**config.mk**
```make
export PLATFORM = ihp-sg13g2
export DESIGN_NAME = multicycle_control
export DESIGN_NICKNAME = d
export VERILOG_FILES = /design/src/rtl/multicycle_control_pkg.sv /design/src/rtl/multicycle_control_alu_decoder.sv /design/src/rtl/multicycle_control.sv
export SDC_FILE = /design/constraint.sdc
export NUM_CORES = 1
export LEC_CHECK = 0
export BUFFER_PORTS_ARGS = -buffer_cell sg13g2_buf_1
export CAP_MARGIN = 20
export CORE_AREA = 18 18 81 84
export DETAILED_ROUTE_END_ITERATION = 10
export DIE_AREA = 0 0 99 102
export PLACE_DENSITY = 0.51
export SLEW_MARGIN = 20
export SYNTH_ARGS = -nofsm -noshare
export SYNTH_HDL_FRONTEND = slang
export SYNTH_SLANG_ARGS = --single-unit
```
**constraint.sdc**
```tcl
create_clock -name clk -period 1.1 [get_ports clk]
set_input_delay 0.22 -clock clk [delete_from_list [all_inputs] [get_ports clk]]
set_output_delay 0.22 -clock clk [all_outputs]
set_load 0.03 [all_outputs]
```
**src/rtl/multicycle_control_pkg.sv**
```systemverilog
// Shared definitions for the multicycle MIPS control unit: FSM state
// encodings, opcode/funct constants, ALUOp codes and ALU control codes.
package multicycle_control_pkg;

  // FSM states; the numeric values are visible on the debug state port.
  typedef enum logic [3:0] {
    S_FETCH   = 4'd0,
    S_DECODE  = 4'd1,
    S_MEMADR  = 4'd2,
    S_MEMRD   = 4'd3,
    S_MEMWB   = 4'd4,
    S_MEMWR   = 4'd5,
    S_EXECUTE = 4'd6,
    S_ALUWB   = 4'd7,
    S_BRANCH  = 4'd8,
    S_ADDIEX  = 4'd9,
    S_ADDIWB  = 4'd10,
    S_JUMP    = 4'd11
  } state_e;

  // Opcodes (instr[31:26]).
  localparam logic [5:0] OP_LW    = 6'b100011;
  localparam logic [5:0] OP_SW    = 6'b101011;
  localparam logic [5:0] OP_RTYPE = 6'b000000;
  localparam logic [5:0] OP_BEQ   = 6'b000100;
  localparam logic [5:0] OP_ADDI  = 6'b001000;
  localparam logic [5:0] OP_J     = 6'b000010;

  // R-type function codes (instr[5:0]).
  localparam logic [5:0] FUNCT_ADD = 6'b100000;
  localparam logic [5:0] FUNCT_SUB = 6'b100010;
  localparam logic [5:0] FUNCT_AND = 6'b100100;
  localparam logic [5:0] FUNCT_OR  = 6'b100101;
  localparam logic [5:0] FUNCT_SLT = 6'b101010;

  // ALUOp: internal link between the FSM output decode and the ALU decoder.
  typedef enum logic [1:0] {
    ALUOP_ADD   = 2'b00,
    ALUOP_SUB   = 2'b01,
    ALUOP_FUNCT = 2'b10,
    ALUOP_RSVD  = 2'b11
  } aluop_e;

  // ALUControl codes driven to the datapath ALU.
  localparam logic [2:0] ALU_AND = 3'b000;
  localparam logic [2:0] ALU_OR  = 3'b001;
  localparam logic [2:0] ALU_ADD = 3'b010;
  localparam logic [2:0] ALU_SUB = 3'b110;
  localparam logic [2:0] ALU_SLT = 3'b111;

  // Moore output bundle produced by the state decode.
  typedef struct packed {
    logic       iord;
    logic       ir_write;
    logic       mem_write;
    logic       reg_dst;
    logic       mem_to_reg;
    logic       reg_write;
    logic       alu_src_a;
    logic       pc_write;
    logic       branch;
    logic [1:0] alu_src_b;
    logic [1:0] pc_src;
    aluop_e     alu_op;
  } ctrl_t;

  // True for every opcode the FSM knows how to execute.
  function automatic logic is_supported_op(input logic [5:0] op);
    return (op == OP_LW)   || (op == OP_SW)   || (op == OP_RTYPE) ||
           (op == OP_BEQ)  || (op == OP_ADDI) || (op == OP_J);
  endfunction

endpackage

```
**src/rtl/multicycle_control_alu_decoder.sv**
```systemverilog
// Combinational ALUOp/funct to ALUControl decoder. funct only matters when
// ALUOp selects R-type decoding, which happens only in EXECUTE.
module alu_decoder
  import multicycle_control_pkg::*;
(
  input  logic [1:0] alu_op,
  input  logic [5:0] funct,
  output logic [2:0] alu_control
);

  // Map ALUOp (and funct for R-type) onto the ALU operation code.
  always_comb begin
    // NOTE: every combinational output gets a default before the case so no
    // path leaves it unassigned, which would otherwise infer a latch.
    alu_control = ALU_ADD;
    case (aluop_e'(alu_op))
      ALUOP_ADD: alu_control = ALU_ADD;
      ALUOP_SUB: alu_control = ALU_SUB;
      ALUOP_FUNCT: begin
        case (funct)
          FUNCT_ADD: alu_control = ALU_ADD;
          FUNCT_SUB: alu_control = ALU_SUB;
          FUNCT_AND: alu_control = ALU_AND;
          FUNCT_OR:  alu_control = ALU_OR;
          FUNCT_SLT: alu_control = ALU_SLT;
          default:   alu_control = ALU_ADD;
        endcase
      end
      ALUOP_RSVD: alu_control = ALU_ADD;
      default:    alu_control = ALU_ADD;
    endcase
  end

endmodule

```
**src/rtl/multicycle_control.sv**
```systemverilog
// Multicycle MIPS control unit: Moore FSM sequencing lw/sw/R-type/beq/addi/j,
// with a registered pulse flagging unsupported opcodes. Branch is exported
// raw; the PC enable is formed downstream together with the ALU Zero flag.
module multicycle_control
  import multicycle_control_pkg::*;
(
  input  logic       clk,
  input  logic       rst_n,
  input  logic [5:0] op,
  input  logic [5:0] funct,
  output logic       IorD,
  output logic       IRWrite,
  output logic       MemWrite,
  output logic       RegDst,
  output logic       MemtoReg,
  output logic       RegWrite,
  output logic       ALUSrcA,
  output logic       PCWrite,
  output logic       Branch,
  output logic [1:0] ALUSrcB,
  output logic [1:0] PCSrc,
  output logic [2:0] ALUControl,
  output logic       illegal_op,
  output logic [3:0] state
);

  state_e     state_q, state_d;
  logic       illegal_op_q, illegal_op_d;
  ctrl_t      ctrl;
  logic       state_known;
  logic [2:0] alu_control_raw;

  // State and illegal-op registers; reset returns to FETCH immediately.
  always_ff @(posedge clk or negedge rst_n) begin
    if (!rst_n) begin
      state_q      <= S_FETCH;
      illegal_op_q <= 1'b0;
    end else begin
      // NOTE: sequential state uses non-blocking assignments so every flop
      // samples the pre-edge values regardless of statement order.
      state_q      <= state_d;
      illegal_op_q <= illegal_op_d;
    end
  end

  // Next-state logic; op is consulted only in DECODE and MEMADR.
  always_comb begin
    state_d      = S_FETCH;
    illegal_op_d = 1'b0;
    case (state_q)
      S_FETCH:  state_d = S_DECODE;
      S_DECODE: begin
        case (op)
          OP_LW, OP_SW: state_d = S_MEMADR;
          OP_RTYPE:     state_d = S_EXECUTE;
          OP_BEQ:       state_d = S_BRANCH;
          OP_ADDI:      state_d = S_ADDIEX;
          OP_J:         state_d = S_JUMP;
          default:      state_d = S_FETCH;
        endcase
        illegal_op_d = !is_supported_op(op);
      end
      S_MEMADR:  state_d = (op == OP_LW) ? S_MEMRD : S_MEMWR;
      S_MEMRD:   state_d = S_MEMWB;
      S_EXECUTE: state_d = S_ALUWB;
      S_ADDIEX:  state_d = S_ADDIWB;
      S_MEMWB, S_MEMWR, S_ALUWB, S_BRANCH, S_ADDIWB, S_JUMP:
                 state_d = S_FETCH;
      default:   state_d = S_FETCH;
    endcase
  end

  // Moore output decode from the current state only; unlisted outputs stay 0.
  always_comb begin
    ctrl        = '0;
    state_known = 1'b1;
    case (state_q)
      S_FETCH: begin
        ctrl.alu_src_b = 2'b01;
        ctrl.ir_write  = 1'b1;
        ctrl.pc_write  = 1'b1;
      end
      S_DECODE: ctrl.alu_src_b = 2'b11;
      S_MEMADR: begin
        ctrl.alu_src_a = 1'b1;
        ctrl.alu_src_b = 2'b10;
      end
      S_MEMRD: ctrl.iord = 1'b1;
      S_MEMWB: begin
        ctrl.mem_to_reg = 1'b1;
        ctrl.reg_write  = 1'b1;
      end
      S_MEMWR: begin
        ctrl.iord      = 1'b1;
        ctrl.mem_write = 1'b1;
      end
      S_EXECUTE: begin
        ctrl.alu_src_a = 1'b1;
        ctrl.alu_op    = ALUOP_FUNCT;
      end
      S_ALUWB: begin
        ctrl.reg_dst   = 1'b1;
        ctrl.reg_write = 1'b1;
      end
      S_BRANCH: begin
        ctrl.alu_src_a = 1'b1;
        ctrl.alu_op    = ALUOP_SUB;
        ctrl.pc_src    = 2'b01;
        ctrl.branch    = 1'b1;
      end
      S_ADDIEX: begin
        ctrl.alu_src_a = 1'b1;
        ctrl.alu_src_b = 2'b10;
      end
      S_ADDIWB: ctrl.reg_write = 1'b1;
      S_JUMP: begin
        ctrl.pc_src   = 2'b10;
        ctrl.pc_write = 1'b1;
      end
      default: state_known = 1'b0;
    endcase
  end

  alu_decoder u_alu_decoder (
    .alu_op      (ctrl.alu_op),
    .funct       (funct),
    .alu_control (alu_control_raw)
  );

  // Unreachable encodings force every output, including ALUControl, to 0.
  assign ALUControl = state_known ? alu_control_raw : 3'b000;
  assign IorD       = ctrl.iord;
  assign IRWrite    = ctrl.ir_write;
  assign MemWrite   = ctrl.mem_write;
  assign RegDst     = ctrl.reg_dst;
  assign MemtoReg   = ctrl.mem_to_reg;
  assign RegWrite   = ctrl.reg_write;
  assign ALUSrcA    = ctrl.alu_src_a;
  assign PCWrite    = ctrl.pc_write;
  assign Branch     = ctrl.branch;
  assign ALUSrcB    = ctrl.alu_src_b;
  assign PCSrc      = ctrl.pc_src;
  assign illegal_op = illegal_op_q;
  assign state      = state_q;

endmodule
```
==> results of run 1 <==
## worst paths after layout
kind                            startpoint            end  slack (ns)  cells past startpoint
worst max-delay path              state[3]  ALUControl[0]       -0.02                      5
worst min-delay path                 op[0]       state[2]        0.35                      3
worst max register to register    state[2]       state[1]        0.13                      5
worst min register to register    state[2]     illegal_op        0.40                      3
max in group asynchronous            rst_n       state[0]        0.72                      1
min in group asynchronous            rst_n       state[2]        0.36                      1
## Yosys cell counts (all sizes together)
master	count	area share, %
nor2	8	6.6
o21ai	8	7.4
nand3	4	3.7
a21o	4	5.1
a22oi	3	3.3
and3	1	1.3
and2	1	1.1
or4	1	1.5
nor2b	3	2.8
or2	2	1.8
xor2	1	1.5
a21oi	3	2.8
buf	4	10
nand4	2	2.2
nand2b	6	6.6
nand2	4	2.9
nor3	9	9.7
xnor2	1	1.5
inv	6	3.3
dfrbpq	5	25
## final cells by class
cell class | count | area, um^2 | share of cell area, %
multi-input cells | 61 | 651 | 45.6
repair buffers | 51 | 459 | 32.1
flip-flops and latches | 5 | 250 | 17.5
inverters | 6 | 34.5 | 2.41
clock buffers | 3 | 27.2 | 1.91
clock inverters | 1 | 5.44 | 0.381
## registers in the layout, indices dropped and copies added, names as in the netlist
name	count
state	4
illegal_op	1
## cell families after synthesis
logic type,count (synthesis),share of synthesized area [%]
and+or+nand+nor,41,40.3
AOI/OAI and AO/OA,18,18.6
buffers and inverters,10,13.4
DFF,5,24.8
xor gates and xnor gates,2,2.94
## critical path: stages, from the launching register on
cell	delay [ns]
dfrbpq_2	0.19
nand2b_2	0.10
or2_1	0.12
nor3_2	0.10
nor2b_2	0.15
buf_8	0.09
## metrics by stage
step / power (mW) / hold WS (ns) / util (%) / TNS [ns] / std cells
finish: 1.05 / 0.345 / 35.6 / -0.0227 / 127
global placement: 0.870 / 0.354 / 31.3 / 0 / 118
global route: 1.13 / 0.355 / 35.6 / -0.326 / 127
floorplan: 0.743 / 0.317 / - / -0.0375 / 76
CTS: 1.01 / 0.340 / 34.0 / -0.121 / 126
detailed placement: 0.870 / 0.357 / 31.3 / 0 / 118
## power breakdown
part	internal (mW)	total, mW	switching, mW
Sequential	0.314	0.331	0.0166
Combinational	0.261	0.621	0.359
Clock	0.0562	0.103	0.0470
Total	0.632	1.05	0.423
## metal layers
layer   part of all wire, %  track usage [%]
Metal3                   33             5.02
Metal5                    0                0
Metal4                 0.51                0
Metal2                   66             11.3
## what timing repair did
action | 4_1_cts | 5_1_grt
gates resized for setup | 12 | 18
setup buffers | 4 | 1
pin swaps | 2 | 1
setup endpoints to repair | 6 | 15
==> run summary, run 1 <==
Vias in the first global route: 678
VDD IR max: 4680 uV
Commonest cells after routing, fill and taps aside: buf_1, buf_2, o21ai_1
RSZ-0062 raised after global routing: true
Initial DRC Count: 23
Starting density of the core: 24.6%
Number of vias per cell: 5.20
DR WL Metal3: 914 um
H-tree depth: 1
Syn-to-layout area delta: 44.7%
Final WL: 2740 um
Synth Warn #: 1
Synth Cell Area: 987 um^2
Core Area: 0.00401 mm^2
# IOs: 35
Vias: 660
Placed cell area: 0.00125 mm^2
CTS clk-pin slew, worst paths: 0.04 ns
Post-DR wirelength/cell: 21.5 um
Fin nets: 142
Slew @ Worst Pin: 0.185 ns
Max-cap viol count: 0
Max-fanout violation count: 0
Slew HR: 92.6%
Root Driver: buf_2
CP endpoint kind: primary output
LEAKAGE: 167 nW
DP Worst Slack: 0.0629 ns
Max Transition Viols Final: 0
Library cells used by synthesis: 25
Tap Cells: 0
DIE AREA: 0.0101 mm^2
Hold Fails Final Rpt: 0
Period utilization: 102%
Largest net degree at the start of global routing: 9
WL Metal2: 1810 um
Minimum clock period after layout: 1.12 ns
Residual DRC count: 0
Pwr dens: 739 mW/mm^2
Register area share after synthesis: 24.8%
ANT nets after route: 0
GP Congestion: 0.477
First-pass GRT wire length: 4370 um
Antenna cells: 0
CTS buffer count: 3
CP Launch Type: register
Dpl hpwl: 2380 um
Total gr overflow: 0
CTS Buffer Depth: 2
Final worst slack: -0.0227 ns
Commonest non-fill, non-tap cell in the layout: buf_1
Class of the worst hold path: input port to register
Status: finished with violations
Required time of the critical path: 0.88 ns
Failing checks: setup timing
Routed wl Metal4: 14 um
Synth Instances: 76
Critical-path maximum fanout: 4
CP Class: register to primary output
Row count: 17
Worst Skew: 0.0000637 ns
Die W: 99 um
Skew-Pair Late Insertion Delay: 0.14 ns
Share of cells above drive strength 1: 33.1%
Design Area, Final: 0.00143 mm^2
WP data arrival: 0.90 ns
Syn nets: 90
# setup viols final: 1
Die Y: 102 um
FMAX: 891 MHz
#FFs+latches synth: 5
Synth Area per Inst: 13.0 um^2
Initial antenna violation count: 0
Gr usage total: 3.92%
Fill cells: 282
Clock sinks: 5
Hold Buf Count CTS: 0
TritonRoute pass-1 iters: 4
Clock tree from TritonCTS: done
IO Port Bufs: 34
No activity file was read; power rests on OpenSTA's default activity.
==> run 2, diff against run 1 <==
--- a/config.mk
+++ b/config.mk
@@ -5,12 +5,13 @@
 export SDC_FILE = /design/constraint.sdc
 export NUM_CORES = 1
 export LEC_CHECK = 0
+export ABC_CLOCK_PERIOD_IN_PS = 1100
 export BUFFER_PORTS_ARGS = -buffer_cell sg13g2_buf_1
 export CAP_MARGIN = 20
 export CORE_AREA = 18 18 81 84
 export DETAILED_ROUTE_END_ITERATION = 10
 export DIE_AREA = 0 0 99 102
-export PLACE_DENSITY = 0.51
+export PLACE_DENSITY_LB_ADDON = 0.3
 export SLEW_MARGIN = 20
 export SYNTH_ARGS = -nofsm -noshare
 export SYNTH_HDL_FRONTEND = slang
==> run 2 against run 1 <==
Effect of this change: the flow still finishes with violations (setup timing); non-clock buffer count up 13; clock power increased by 5%; clock skew is 0.0047 ns higher; routed wire length rose by 11%; critical path depth did not move; sequential share of layout area down 2.0 points; hold slack got worse by 0.016 ns; clock-buffer cell count did not move; worst setup slack lost 0.020 ns; via count grew 11%; die area stayed put; first-iteration DRC count grew 78%; critical path type unchanged.
==> run summary, run 2 (synthesized netlist as in run 1, its figures left out) <==
Status: finished with violations
Failing checks: setup timing
CTS clk-pin slew, worst paths: 0.04 ns (about the same)
Placed Instances: 114 (-3.4%)
Antenna cells: 0 (unchanged)
Register area: 250 um^2 (unchanged)
Largest register FFs: 4 (unchanged)
LEAKAGE: 160 nW (-4.1%)
Minimum clock period after layout: 1.14 ns (+0.0196 ns)
Root Driver: buf_2
Post-Route Setup TNS: -0.0857 ns (-0.0630 ns)
Fin util: 40.1% (+4.5 points)
Fin nets: 155 (+9.2%)
Dpl hpwl: 2220 um (-6.7%)
Largest net degree at the start of global routing: 9 (unchanged)
First-pass GRT wire length: 4340 um (-0.66%)
Initial DRC Count: 41 (+78%)
Skew-Pair Late Insertion Delay: 0.15 ns (about the same)
IO Port Bufs: 34 (unchanged)
# IOs: 35 (unchanged)
Fin cells: 140 (+10%)
Row count: 17 (unchanged)
Hold Buf Count CTS: 0 (unchanged)
Vias: 735 (+11%)
RSZ-0062 raised after global routing: true
FMAX: 875 MHz (-1.7%)
Critical-path maximum fanout: 3 (-1)
Top Metal Used: Metal4
Clock tree from TritonCTS: done
Starting density of the core: 24.6% (unchanged)
Tot Pwr: 1.15 mW (+9.5%)
Slew @ Worst Pin: 0.200 ns (+0.0147 ns)
Required time of the critical path: 0.88 ns (about the same)
WP data arrival: 0.92 ns (+0.02 ns)
Max-cap viol count: 0 (unchanged)
CP endpoint kind: primary output
Number of vias per cell: 5.25 (+1.0%)
Max Transition Viols Final: 0 (unchanged)
ANT nets after route: 0 (unchanged)
Max-fanout violation count: 0 (unchanged)
Final worst slack: -0.0423 ns (-0.0196 ns)
Multi-input gate area: 655 um^2 (+0.56%)
Die W: 99 um (unchanged)
WL Metal2: 1850 um (+2.1%)
GP Congestion: 0.487 (+2.2%)
CTS Buffer Depth: 2 (unchanged)
Pwr dens: 718 mW/mm^2 (-2.9%)
Residual DRC count: 0 (unchanged)
Hold Fails Final Rpt: 0 (unchanged)
Syn-to-layout area delta: 63.1%
Period utilization: 104% (+1.8 points)
Initial antenna violation count: 0 (unchanged)
Commonest non-fill, non-tap cell in the layout: buf_1
Worst Skew: 0.00476 ns (+0.00470 ns)
Commonest cells after routing, fill and taps aside: buf_1, buf_2, o21ai_1
Core Area: 0.00401 mm^2 (unchanged)
Gr usage total: 3.96% (+0.042 points)
Die Y: 102 um (unchanged)
Design Area, Final: 0.00161 mm^2 (+13%)
DR WL Metal3: 1020 um (+11%)
Clock sinks: 5 (unchanged)
Placed cell area: 0.00122 mm^2 (-2.9%)
Class of the worst hold path: input port to register
CTS buffer count: 3 (unchanged)
Tap Cells: 0 (unchanged)
Vias in the first global route: 658 (-2.9%)
# setup viols final: 3 (+2)
H-tree depth: 1 (unchanged)
Fill cells: 262 (-7.1%)
Share of cells above drive strength 1: 33.6% (+0.50 points)
CP Launch Type: register
Total gr overflow: 0 (unchanged)
Post-DR wirelength/cell: 21.7 um (+0.66%)
DIE AREA: 0.0101 mm^2 (unchanged)
CP Class: register to primary output
VDD IR max: 4120 uV (-12%)
Routed wl Metal4: 172 um (+1100%)
TritonRoute pass-1 iters: 4 (unchanged)
Final WL: 3040 um (+11%)
Slew HR: 92.0% (-0.59 points)
[run 2: cell count changes in the layout (fill, tap and decap cells not counted)]
cell,before,now
nor2_2,4,5
buf_1,32,41
inv_2,1,0
buf_2,17,18
buf_8,3,5
inv_8,0,1
buf_16,0,1
nor2_1,4,3
[run 2: what timing repair did]
action                                  4_1_cts  5_1_grt
resized for setup                            19       24
pin swaps                                     3        4
setup buffers                                16        6
endpoints found under the setup margin        9       17
[run 2: worst max-delay path: stages, from the launching register on]
cell	delay, ns
dfrbpq_2	0.20
nand2b_2	0.10
or2_1	0.12
nor3_2	0.11
nor2b_2	0.15
buf_8	0.09
[run 2: through the flow]
stage                     hold slack (ns)  setup slack [ns]
final                               0.329           -0.0423
after global routing                0.334           -0.0759
after floorplan                     0.317           -0.0190
after CTS                           0.323           -0.0413
after global placement              0.361            0.0144
after detailed placement            0.368            0.0156
[run 2: power by group]
group / internal (mW) / switching (mW) / total [mW]
registers: 0.314 / 0.0176 / 0.331
clock network: 0.0563 / 0.0511 / 0.108
logic: 0.325 / 0.391 / 0.716
[run 2: layer usage]
layer / track usage (%) / vias up
Metal1: - / 392
Metal2: 11.8 / 321
Metal3: 4.83 / 22
Metal4: 0 / 0
Metal5: 0 / -
[run 2: final cells by class]
type	instances	area share [%]
repair buffers	64	38.9
flip-flops and latches	5	15.6
clock buffers	3	1.69
multi-input cells	61	40.7
clock inverters	1	0.338
inverters	6	2.82
[run 2: path summary, 6_finish.rpt]
| path | end | cells after the start | from | slack, ns |
|---|---|---|---|---|
| hold / removal | state[2] | 3 | op[0] | 0.33 |
| max in group asynchronous | state[1] | 1 | rst_n | 0.73 |
| hold reg to reg | state[3] | 4 | state[1] | 0.44 |
| min in group asynchronous | state[3] | 1 | rst_n | 0.35 |
| setup reg to reg | state[0] | 11 | state[3] | 0.03 |
| setup / recovery | ALUControl[0] | 5 | state[3] | -0.04 |
